## config.mk

```make
export PLATFORM = asap7
export DESIGN_NAME = alu4
export DESIGN_NICKNAME = d
export VERILOG_FILES = /design/src/rtl/alu_pkg.sv /design/src/rtl/alu4_core.sv /design/src/rtl/alu4.sv
export SDC_FILE = /design/constraint.sdc
export NUM_CORES = 1
export LEC_CHECK = 0
export BUFFER_PORTS_ARGS = -buffer_cell BUFx2_ASAP7_75t_R
export CAP_MARGIN = 20
export CELL_PAD_IN_SITES_DETAIL_PLACEMENT = 1
export CELL_PAD_IN_SITES_GLOBAL_PLACEMENT = 1
export CORE_MARGIN = 1
export CORE_UTILIZATION = 42
export CORNER = TC
export CTS_BUF_LIST = BUFx8_ASAP7_75t_R
export DETAILED_ROUTE_END_ITERATION = 16
export PLACE_DENSITY = 0.87
export SLEW_MARGIN = 20
export SYNTH_ARGS = -nofsm -noshare
export SYNTH_HDL_FRONTEND = slang
export SYNTH_SLANG_ARGS = --single-unit
```

## constraint.sdc

```tcl
# times in ps, capacitances in fF
create_clock -name clk -period 355 [get_ports clk]
set_input_delay 35.5 -clock clk [delete_from_list [all_inputs] [get_ports clk]]
set_output_delay 35.5 -clock clk [all_outputs]
set_load 2 [all_outputs]
```

## src/rtl/alu_pkg.sv

```systemverilog
// Shared constants for the alu4 execute-stage ALU: opcode map and datapath widths.
package alu_pkg;

   localparam int DATA_W = 4;
   localparam int RES_W  = 5;

   localparam logic [2:0] OP_ADD = 3'b000;
   localparam logic [2:0] OP_SUB = 3'b001;
   localparam logic [2:0] OP_AND = 3'b010;
   localparam logic [2:0] OP_OR  = 3'b011;
   localparam logic [2:0] OP_XOR = 3'b100;
   localparam logic [2:0] OP_NOT = 3'b101;
   localparam logic [2:0] OP_SHL = 3'b110;
   localparam logic [2:0] OP_SLT = 3'b111;

endpackage

```

## src/rtl/alu4_core.sv

```systemverilog
// Combinational ALU core: next result and, with ALU_FLAGS_EN defined, next zero/ovf flags.
module alu4_core
   import alu_pkg::*;
(
   input  logic [2:0]        S,
   input  logic [DATA_W-1:0] A,
   input  logic [DATA_W-1:0] B,
`ifdef ALU_FLAGS_EN
   output logic              nzero,
   output logic              novf,
`endif
   output logic [RES_W-1:0]  nres
);

   logic [RES_W-1:0] sum;
   logic [RES_W-1:0] dif;

   // 5-bit add/subtract so bit 4 is carry, or borrow (which also drives SLT)
   assign sum = {1'b0, A} + {1'b0, B};
   assign dif = {1'b0, A} - {1'b0, B};

   always_comb begin
      nres = '0;
      case (S)
         OP_ADD:  nres = sum;
         OP_SUB:  nres = dif;
         OP_AND:  nres = {1'b0, A & B};
         OP_OR:   nres = {1'b0, A | B};
         OP_XOR:  nres = {1'b0, A ^ B};
         OP_NOT:  nres = {1'b0, ~A};
         OP_SHL:  nres = {A, 1'b0};
         OP_SLT:  nres = {{(RES_W-1){1'b0}}, dif[DATA_W]};
         default: nres = '0;
      endcase
   end

`ifdef ALU_FLAGS_EN
   always_comb begin
      nzero = (nres == '0);
      novf  = 1'b0;
      if (S == OP_ADD)
         novf = (A[DATA_W-1] == B[DATA_W-1]) && (sum[DATA_W-1] != A[DATA_W-1]);
      else if (S == OP_SUB)
         novf = (A[DATA_W-1] != B[DATA_W-1]) && (dif[DATA_W-1] != A[DATA_W-1]);
   end
`endif

endmodule

```

## src/rtl/alu4.sv

```systemverilog
// Registered 4-bit, 8-op ALU. Macro ALU_FLAGS_EN adds registered zero/ovf flag ports.
module alu4
   import alu_pkg::*;
(
   input  logic              clk,
   input  logic              rst,
   input  logic [2:0]        S,
   input  logic [DATA_W-1:0] A,
   input  logic [DATA_W-1:0] B,
`ifdef ALU_FLAGS_EN
   output logic              zero,
   output logic              ovf,
`endif
   output logic [RES_W-1:0]  result
);

   logic [RES_W-1:0] nres;
`ifdef ALU_FLAGS_EN
   logic             nzero;
   logic             novf;
`endif

   alu4_core u_core (
      .S     (S),
      .A     (A),
      .B     (B),
`ifdef ALU_FLAGS_EN
      .nzero (nzero),
      .novf  (novf),
`endif
      .nres  (nres)
   );

   always_ff @(posedge clk) begin
      if (rst) result <= '0;
      else     result <= nres;
   end

`ifdef ALU_FLAGS_EN
   // Reset value matches the flags of a zero result
   always_ff @(posedge clk) begin
      if (rst) begin
         zero <= 1'b1;
         ovf  <= 1'b0;
      end else begin
         zero <= nzero;
         ovf  <= novf;
      end
   end
`endif

endmodule

```

==> flow_summary.yaml, run 1 <==
clock_network:
  numClockSinks: 5
  cts_resized: 0
  cts_setup_buffers: 0
  cts_buffers: 3
  ctsHoldBuffers: 0
  htree_levels: 1
  cts_buffer_depth: 2
  cts_tree: "done"
  clkTransAtPathRegs_ps: 9
  cts_root_buffer: "BUFx8"
placed_design:
  dp_hpwl_um: 187
  dp_worst_setup_slack_ps: 50.3
  gp_congestion: 0.473
  portBuffers: 17
worst_hold_path:
  hold_class: "input port to register"
  hp-start: "rst"
  hold-path-cell-count: 2
  worstHoldEndpoint: "result[1]$_SDFF_PP0_"
critical_path:
  cp_cell_sequence: "BUFx2 > AND2x2 > MAJx2 > MAJx2 > INVx1 > FAx1 > AO21x1 > AND3x1 > OR4x1 > OA31x2"
  crit_type: "input port to register"
  cp_num_buf_inv: 2
  crit_arrival_ps: 298
  cp-start-kind: "input port"
  endpoint_kind: "register"
  slowest_delay_ps: 39
  required_ps: 391
  critPathMostFrequentCell: "MAJx2"
  path_max_fanout: 5
  crit_slowest_cell: "FAx1"
  critical_path.top_delay_family: "adder cells"
drt:
  drt_first_iter_violations: 13
  drtPass1Iterations: 2
  vias: 889
  drc: 0
  post_drt_wl_per_cell_um: 1.56
  viasPerCell: 6.09
  ant_nets: 0
  drt_wl_total_um: 228
sta:
  fmax_mhz: 3820
  worst_slack_ps: 93.0
  relSlewSlack: 0.815
  grt_setup_unrepaired: "no"
  final_hold_viol_count: 0
  fin_hold_ws_ps: 5.51
  fin_crit_sh: 0.738
  period_minus_slack_ps: 262
  finalSetupViolations: 0
  slew_violations: 0
  worstMarginPinSlew_ps: 59.3
  tns_ps: 0
die:
  io_pins: 18
  core_um2: 24.1
  row_count: 18
  fp.dieW_um: 7.02
  design.die.area_um2: 49.3
  fp.dieH_um: 7.02
  initial_core_util: 0.438
synthesis:
  ys.flop_type: "DFFHQNx1"
  syn_nets: 111
  synth_compound_area_frac: 0.324
  async_reset_ff_frac: 0
  ys_seq_elements: 5
  ys_warn_count: 1
  synth_comb_area_leader: "compound AO/OA/AOI/OAI gates"
  yosys.area_share.simple: 0.219
  ys_seq_area_frac: 0.138
  synthAdderAreaFrac: 0.120
  synth_xor_area_frac: 0.0455
  synth_cells: 95
  synth_area_um2: 10.6
  avgSynthCellArea_um2: 0.111
  synth_cell_types: 32
final_layout:
  regMostFlops: "result"
  layout_commonest_cell: "BUFx2"
  diodes: 0
  final_core_util: 0.522
  nets: 127
  drive_gt1_frac: 0.445
  reg.largest.list: "result x5"
  regArea_um2: 1.46
  multi_input_area_um2: 7.49
  fillers: 192
  largest_reg_flops: 5
  final_cell_mix: "BUFx2, INVx1, AO21x1, AND3x1, OA21x2"
  syn_to_final_growth_pct: 19.0
power_and_ir_drop:
  p_leak_nw: 9.56
  swShare: 0.279
  power_frac_clock: 0.418
  ir_worst_vdd_v: 0.00324
  power.density_nw_per_um2: 7030
  p_sw_uw: 24.7
  seq_power_share: 0.215
  pwr-share-comb: 0.367
  intPower_uw: 63.8
grt:
  grt_pass1_wl_um: 402
  grt.total_usage: 0.0628
  grt_pass1_vias: 912
  grt-ovfl-total: 0
  grt_max_degree: 17
status:
  status: "finished, final reports clean"
run:
  maxCapViolCount: 0
## power groups by stage
stage / logic, mW / clock network, mW / registers, mW
6_report: 0.0325 / 0.0370 / 0.0190
5_1_grt: 0.0340 / 0.0385 / 0.0191
4_1_cts: 0.0325 / 0.0374 / 0.0191
3_5_place_dp: 0.0325 / 0 / 0.0194
3_3_place_gp: 0.0319 / 0 / 0.0194
2_1_floorplan: 0.0268 / 0 / 0.0194
## worst max-delay path by stage
stage               start                    to  slack [ps]  cells past startpoint
finish               B[0]  result[3]$_SDFF_PP0_          93                     10
CTS                  B[0]  result[3]$_SDFF_PP0_          94                     10
detailed placement   B[0]  result[3]$_SDFF_PP0_          50                     10
global placement     B[0]  result[3]$_SDFF_PP0_          54                     10
floorplan            A[1]  result[3]$_SDFF_PP0_          84                      9
global route         B[0]  result[3]$_SDFF_PP0_          85                     10
## cell usage after synthesis, types with 2 or more instances
cell type,number,share of area
NAND2x1,4,0.033
NOR2x1,2,0.017
AND4x1,2,0.019
BUFx6f,2,0.028
AO21x1,12,0.099
BUFx3,2,0.017
OR2x2,2,0.017
AOI21x1,2,0.022
INVx1,13,0.054
AND2x2,4,0.033
OA211x2,2,0.022
AND3x1,10,0.083
OA21x2,7,0.067
XNOR2x2,2,0.030
MAJx2,5,0.062
DFFHQNx1,5,0.14
FAx1,3,0.058
INVx2,2,0.011
## cell families (layout without fill, tap and decap cells)
logic type	Yosys count	after routing
xor gates and xnor gates	3	3
AOI/OAI and AO/OA	31	31
DFF	5	5
adders and majority gates	8	8
buffers and inverters	22	37
and+or+nand+nor	26	26
## stage by stage
step | instances | area, um^2 | total power, mW
finish | 146 | 12.6 | 0.0886
floorplan | 95 | 10.6 | 0.0462
detailed placement | 142 | 12.0 | 0.0519
CTS | 146 | 12.6 | 0.0890
global route | 146 | 12.6 | 0.0917
global placement | 142 | 12.0 | 0.0513
## routing by layer
layer / global-route usage / wire length (um) / vias to the layer above
M4: 0.0168 / 14 / 12
M2: 0.128 / 87 / 489
M6: 0 / 0 / 0
M5: 0.0284 / 9 / 0
M7: 0 / 0 / -
M3: 0.133 / 117 / 36
M1: - / - / 352
## cell type report
class / instances / share of cell area
sequential: 5 / 0.116
multi-input combinational: 68 / 0.595
clock buffer: 3 / 0.0417
inverter: 16 / 0.0625
clock inverter: 1 / 0.00347
tap: 36 / 0.0833
timing repair buffer: 17 / 0.0984
(Power assumes the default switching activity.)
==> inputs of run 2 (changes only) <==
==> constraint.sdc (replaced) <==
# times in ps, capacitances in fF
create_clock -name clk -period 255 [get_ports clk]
set_input_delay 25.5 -clock clk [delete_from_list [all_inputs] [get_ports clk]]
set_output_delay 25.5 -clock clk [all_outputs]
set_load 2 [all_outputs]
==> run 2 against run 1 <==
Compared with the run above: final cell count rose by 7.5%; hold slack better by 6.3 ps; sequential share of layout area down 0.82 points; critical endpoint unchanged; highest routed layer unchanged.
==> flow_summary.yaml, run 2 (synthesized netlist as in run 1, its figures left out) <==
status:
  status: "finished, final reports clean"
final_layout:
  regArea_um2: 1.46
  fillers: 205
  multi_input_area_um2: 7.49
  final_cell_mix: "BUFx2, INVx1, AO21x1, AND3x1, BUFx3"
  layout_commonest_cell: "BUFx2"
  drive_gt1_frac: 0.504
  largest_reg_flops: 5
  reg.largest.list: "result x5"
  nets: 138
  regMostFlops: "result"
  syn_to_final_growth_pct: 28.1
  final_cells: 157
  diodes: 0
  fin_area_um2: 13.6
drt:
  drt_wl_total_um: 238
  viasPerCell: 5.83
  drc: 0
  drt-m2-wl_um: 86
  drtPass1Iterations: 4
  wl_m4_um: 18
  ant_nets: 0
  wl_m3_um: 126
  vias: 916
  post_drt_wl_per_cell_um: 1.52
  drt_first_iter_violations: 44
sta:
  finalSetupViolations: 0
  fin_hold_ws_ps: 11.9
  relSlewSlack: 0.821
  worstMarginPinSlew_ps: 57.3
  slew_violations: 0
  fmax_mhz: 4150
  final_hold_viol_count: 0
  grt_setup_unrepaired: "no"
  fin_crit_sh: 0.944
  period_minus_slack_ps: 241
critical_path:
  crit_slowest_cell: "FAx1"
  endpoint_kind: "register"
  slowest_delay_ps: 41
  crit_arrival_ps: 277
  critPathMostFrequentCell: "MAJx2"
  crit_start: "A[0]"
  required_ps: 291
  cp_cell_sequence: "BUFx2 > AND2x2 > MAJx2 > MAJx2 > INVx2 > FAx1 > AO21x1 > AND3x1 > OR4x1 > OA31x2"
  crit_type: "input port to register"
  cp-start-kind: "input port"
  path_max_fanout: 2
die:
  initial_core_util: 0.438
  core_um2: 24.1
  fp.dieW_um: 7.02
  fp.dieH_um: 7.02
  io_pins: 18
  design.die.area_um2: 49.3
  row_count: 18
placed_design:
  placed_area_um2: 12.9
  dp_hpwl_um: 205
  portBuffers: 17
  dpl.cell_count: 152
  gp_congestion: 0.472
power_and_ir_drop:
  ir_worst_vdd_v: 0.00427
  power.total_uw: 127
  p_leak_nw: 10.7
  power.density_nw_per_um2: 9340
grt:
  grt-ovfl-total: 0
  grt_max_degree: 14
  grt.total_usage: 0.0633
  grt_pass1_wl_um: 406
  grt_pass1_vias: 943
worst_hold_path:
  hp-start: "rst"
  hold_class: "input port to register"
  hold-path-cell-count: 3
  worstHoldEndpoint: "result[1]$_SDFF_PP0_"
clock_network:
  clkTransAtPathRegs_ps: 9
  htree_levels: 1
  cts_buffers: 3
  numClockSinks: 5
  cts_buffer_depth: 2
  cts_root_buffer: "BUFx8"
  cts_resized: 0
  cts_tree: "done"
run:
  maxCapViolCount: 0
[run 2: critical path: cells and delay by family]
kind | cells | cell delay [ps]
adders and majority gates | 3 | 99
AOI/OAI and AO/OA | 2 | 52
and+or+nand+nor | 3 | 74
buffers and inverters | 2 | 27
[run 2: area by class of cell]
cell class	instances	share of cell area
Clock inverter	1	0.00323
Sequential cell	5	0.108
Timing Repair Buffer	28	0.161
Multi-Input combinational cell	68	0.553
Tap cell	36	0.0774
Clock buffer	3	0.0387
Inverter	16	0.0591
[run 2: layer usage]
metal / GRT usage / share of wire
M7: 0 / 0
M6: 0 / 0
M5: 0.0233 / 0.029
M4: 0.0152 / 0.076
M3: 0.140 / 0.53
M2: 0.128 / 0.36
[run 2: where the power goes]
part	leakage, nW	internal, mW	switching, mW
Clock	0.742	0.0402	0.0106
Sequential	1.13	0.0260	0.000543
Combinational	8.83	0.0258	0.0235
Total	10.7	0.0920	0.0346
[run 2: worst max path at each step]
stage               slack [ps]  depth (start not counted)              endpoint
floorplan                    1                          9  result[3]$_SDFF_PP0_
global placement           -19                         10  result[3]$_SDFF_PP0_
detailed placement         -25                         10  result[3]$_SDFF_PP0_
CTS                         14                         10  result[3]$_SDFF_PP0_
global route                 9                         10  result[3]$_SDFF_PP0_
finish                      14                         10  result[3]$_SDFF_PP0_
[run 2: through the flow]
step / TNS [ps] / util / setup WS (ps)
after floorplan: 0 / - / 0.991
after CTS: 0 / 0.562 / 14.5
after global routing: 0 / 0.562 / 8.68
after detailed placement: -25.0 / 0.535 / -25.0
after global placement: -19.1 / 0.535 / -19.1
final: 0 / 0.562 / 14.2
[run 2: what timing repair did]
item / 4_1_cts / 5_1_grt
setup buffers: 0 / 0
hold buffers: 1 / 0
hold endpoints to repair: 1 / 0
==> inputs of run 3 (changes only) <==
--- a/config.mk
+++ b/config.mk
@@ -5,15 +5,16 @@
 export SDC_FILE = /design/constraint.sdc
 export NUM_CORES = 1
 export LEC_CHECK = 0
-export BUFFER_PORTS_ARGS = -buffer_cell BUFx2_ASAP7_75t_R
 export CAP_MARGIN = 20
 export CELL_PAD_IN_SITES_DETAIL_PLACEMENT = 1
 export CELL_PAD_IN_SITES_GLOBAL_PLACEMENT = 1
 export CORE_MARGIN = 1
-export CORE_UTILIZATION = 42
+export CORE_UTILIZATION = 48
 export CORNER = TC
 export CTS_BUF_LIST = BUFx8_ASAP7_75t_R
 export DETAILED_ROUTE_END_ITERATION = 16
+export DONT_BUFFER_PORTS = 1
+export HOLD_SLACK_MARGIN = 12.0
 export PLACE_DENSITY = 0.87
 export SLEW_MARGIN = 20
 export SYNTH_ARGS = -nofsm -noshare
==> constraint.sdc (replaced) <==
# times in ps, capacitances in fF
create_clock -name clk -period 250 [get_ports clk]
set_input_delay 25 -clock clk [delete_from_list [all_inputs] [get_ports clk]]
set_output_delay 25 -clock clk [all_outputs]
set_load 2 [all_outputs]
==> run 3 against run 2 <==
Compared with the run above: setup slack better by 27 ps; non-clock buffer count is 21 lower; utilization is 0.35 points lower; die area is 9.0% lower; global-route usage is 0.35 points higher; count of clock-buffer cells in the layout stayed put; clock power is 2% higher; wire length is 3.8% lower; flip-flop and latch count stayed put; sequential share of layout area is 1.5 points higher; sequential power is 2% higher; critical path depth is 1 lower; largest cell class unchanged; largest power group unchanged; highest routed layer unchanged.
==> flow_summary.yaml, run 3 (synthesized netlist as in run 1, its figures left out) <==
die:
  design.die.area_um2: 44.8
  initial_core_util: 0.497
  io_pins: 18
  fp.dieH_um: 6.70
  core_um2: 21.3
  row_count: 17
  fp.dieW_um: 6.70
drt:
  ant_nets: 0
  vias: 867
  drtPass1Iterations: 2
  wl_m4_um: 23
  wl_m3_um: 117
  drt-m2-wl_um: 77
  drc: 0
  post_drt_wl_per_cell_um: 1.71
  drt_first_iter_violations: 2
  drt_wl_total_um: 229
  viasPerCell: 6.47
clock_network:
  cts_tree: "done"
  cts_buffers: 3
  cts_setup_buffers: 0
  numClockSinks: 5
  clkTransAtPathRegs_ps: 9
  htree_levels: 1
  cts_root_buffer: "BUFx8"
  cts_buffer_depth: 2
sta:
  relSlewSlack: 0.822
  period_minus_slack_ps: 209
  final_hold_viol_count: 0
  fin_crit_sh: 0.835
  grt_setup_unrepaired: "no"
  fmax_mhz: 4790
  slew_violations: 0
  finalSetupViolations: 0
  worstMarginPinSlew_ps: 56.9
final_layout:
  nets: 117
  layout_commonest_cell: "INVx1"
  syn_to_final_growth_pct: 12.4
  fillers: 182
  reg.largest.list: "result x5"
  drive_gt1_frac: 0.400
  regMostFlops: "result"
  final_cell_mix: "INVx1, AO21x1, AND3x1, OA21x2, BUFx2"
  final_core_util: 0.558
  diodes: 0
  largest_reg_flops: 5
  fin_area_um2: 11.9
worst_hold_path:
  hp-start: "B[2]"
  hold_class: "input port to register"
  hold-path-cell-count: 2
  worstHoldEndpoint: "result[2]$_SDFF_PP0_"
placed_design:
  portBuffers: 0
  gp_congestion: 0.470
  placed_area_um2: 10.9
  dp_hpwl_um: 174
grt:
  grt_pass1_vias: 898
  use_m3: 0.145
  m2_usage: 0.131
  grt_pass1_wl_um: 373
  gr-usage-m4: 0.0233
  grt.total_usage: 0.0668
  top_usage_layer: "M3"
  grt_max_degree: 17
  grt-ovfl-total: 0
critical_path:
  crit_arrival_ps: 245
  path_max_fanout: 4
  cp-start-kind: "input port"
  endpoint_kind: "register"
  required_ps: 286
  crit_type: "input port to register"
run:
  maxCapViolCount: 0
status:
  status: "finished, final reports clean"
power_and_ir_drop:
  p_leak_nw: 8.97
  power.total_uw: 116
  ir_worst_vdd_v: 0.00346
  power.density_nw_per_um2: 9770
==> run 3: cell types whose count changed in the layout (fill, tap and decap cells not counted), sizes merged <==
cell	previous run	this run
BUF	31	10
==> run 3: worst max path at each step <==
| stage | from | end | depth (start not counted) |
|---|---|---|---|
| 2_1_floorplan | A[1] | result[3]$_SDFF_PP0_ | 9 |
| 3_3_place_gp | A[0] | result[3]$_SDFF_PP0_ | 9 |
| 3_5_place_dp | A[0] | result[3]$_SDFF_PP0_ | 9 |
| 4_1_cts | A[0] | result[3]$_SDFF_PP0_ | 9 |
| 5_1_grt | A[0] | result[3]$_SDFF_PP0_ | 9 |
| 6_report | A[0] | result[3]$_SDFF_PP0_ | 9 |
==> run 3: final cells by class <==
type                    count  area [um^2]  share of cell area
inverters                  16        0.802              0.0674
clock inverters             1       0.0437             0.00368
clock buffers               3        0.525              0.0441
repair buffers              7        0.525              0.0441
well taps                  34        0.991              0.0833
flip-flops and latches      5         1.46               0.123
multi-input cells          68         7.55               0.635
==> run 3: timing repair <==
| item | 4_1_cts | 5_1_grt |
|---|---|---|
| endpoints found under the hold margin | 5 | 0 |
| gates resized for setup | 0 | 0 |
| hold buffers | 6 | 0 |
==> run 3: power by group <==
part           internal, mW  switching, mW  total (mW)
clock                0.0410         0.0109      0.0519
combinational        0.0213         0.0160      0.0372
sequential           0.0265       0.000527      0.0271
==> run 3: per-stage QoR <==
| step | TNS (ps) | worst slack (ps) | hold slack (ps) | std cells |
|---|---|---|---|---|
| after floorplan | 0 | 2.15 | 19.7 | 95 |
| after global placement | 0 | 0.696 | 20.1 | 124 |
| after detailed placement | -1.22 | -1.22 | 20.1 | 124 |
| after CTS | 0 | 41.2 | 12.0 | 134 |
| after global routing | 0 | 32.2 | 12.6 | 134 |
| final | 0 | 41.2 | 12.1 | 134 |
==> run 3: critical path: stages <==
cell	delay, ps
AND2x4	16
MAJx2	26
MAJx2	30
INVx2	10
FAx1	38
AO21x1	25
AND3x1	17
OR4x1	34
OA31x2	25
==> run 3: metal layers <==
layer,vias up,share of wire
M7,-,0
M4,13,0.10
M3,45,0.51
M2,477,0.34
M5,0,0.044
M6,0,0
M1,332,-
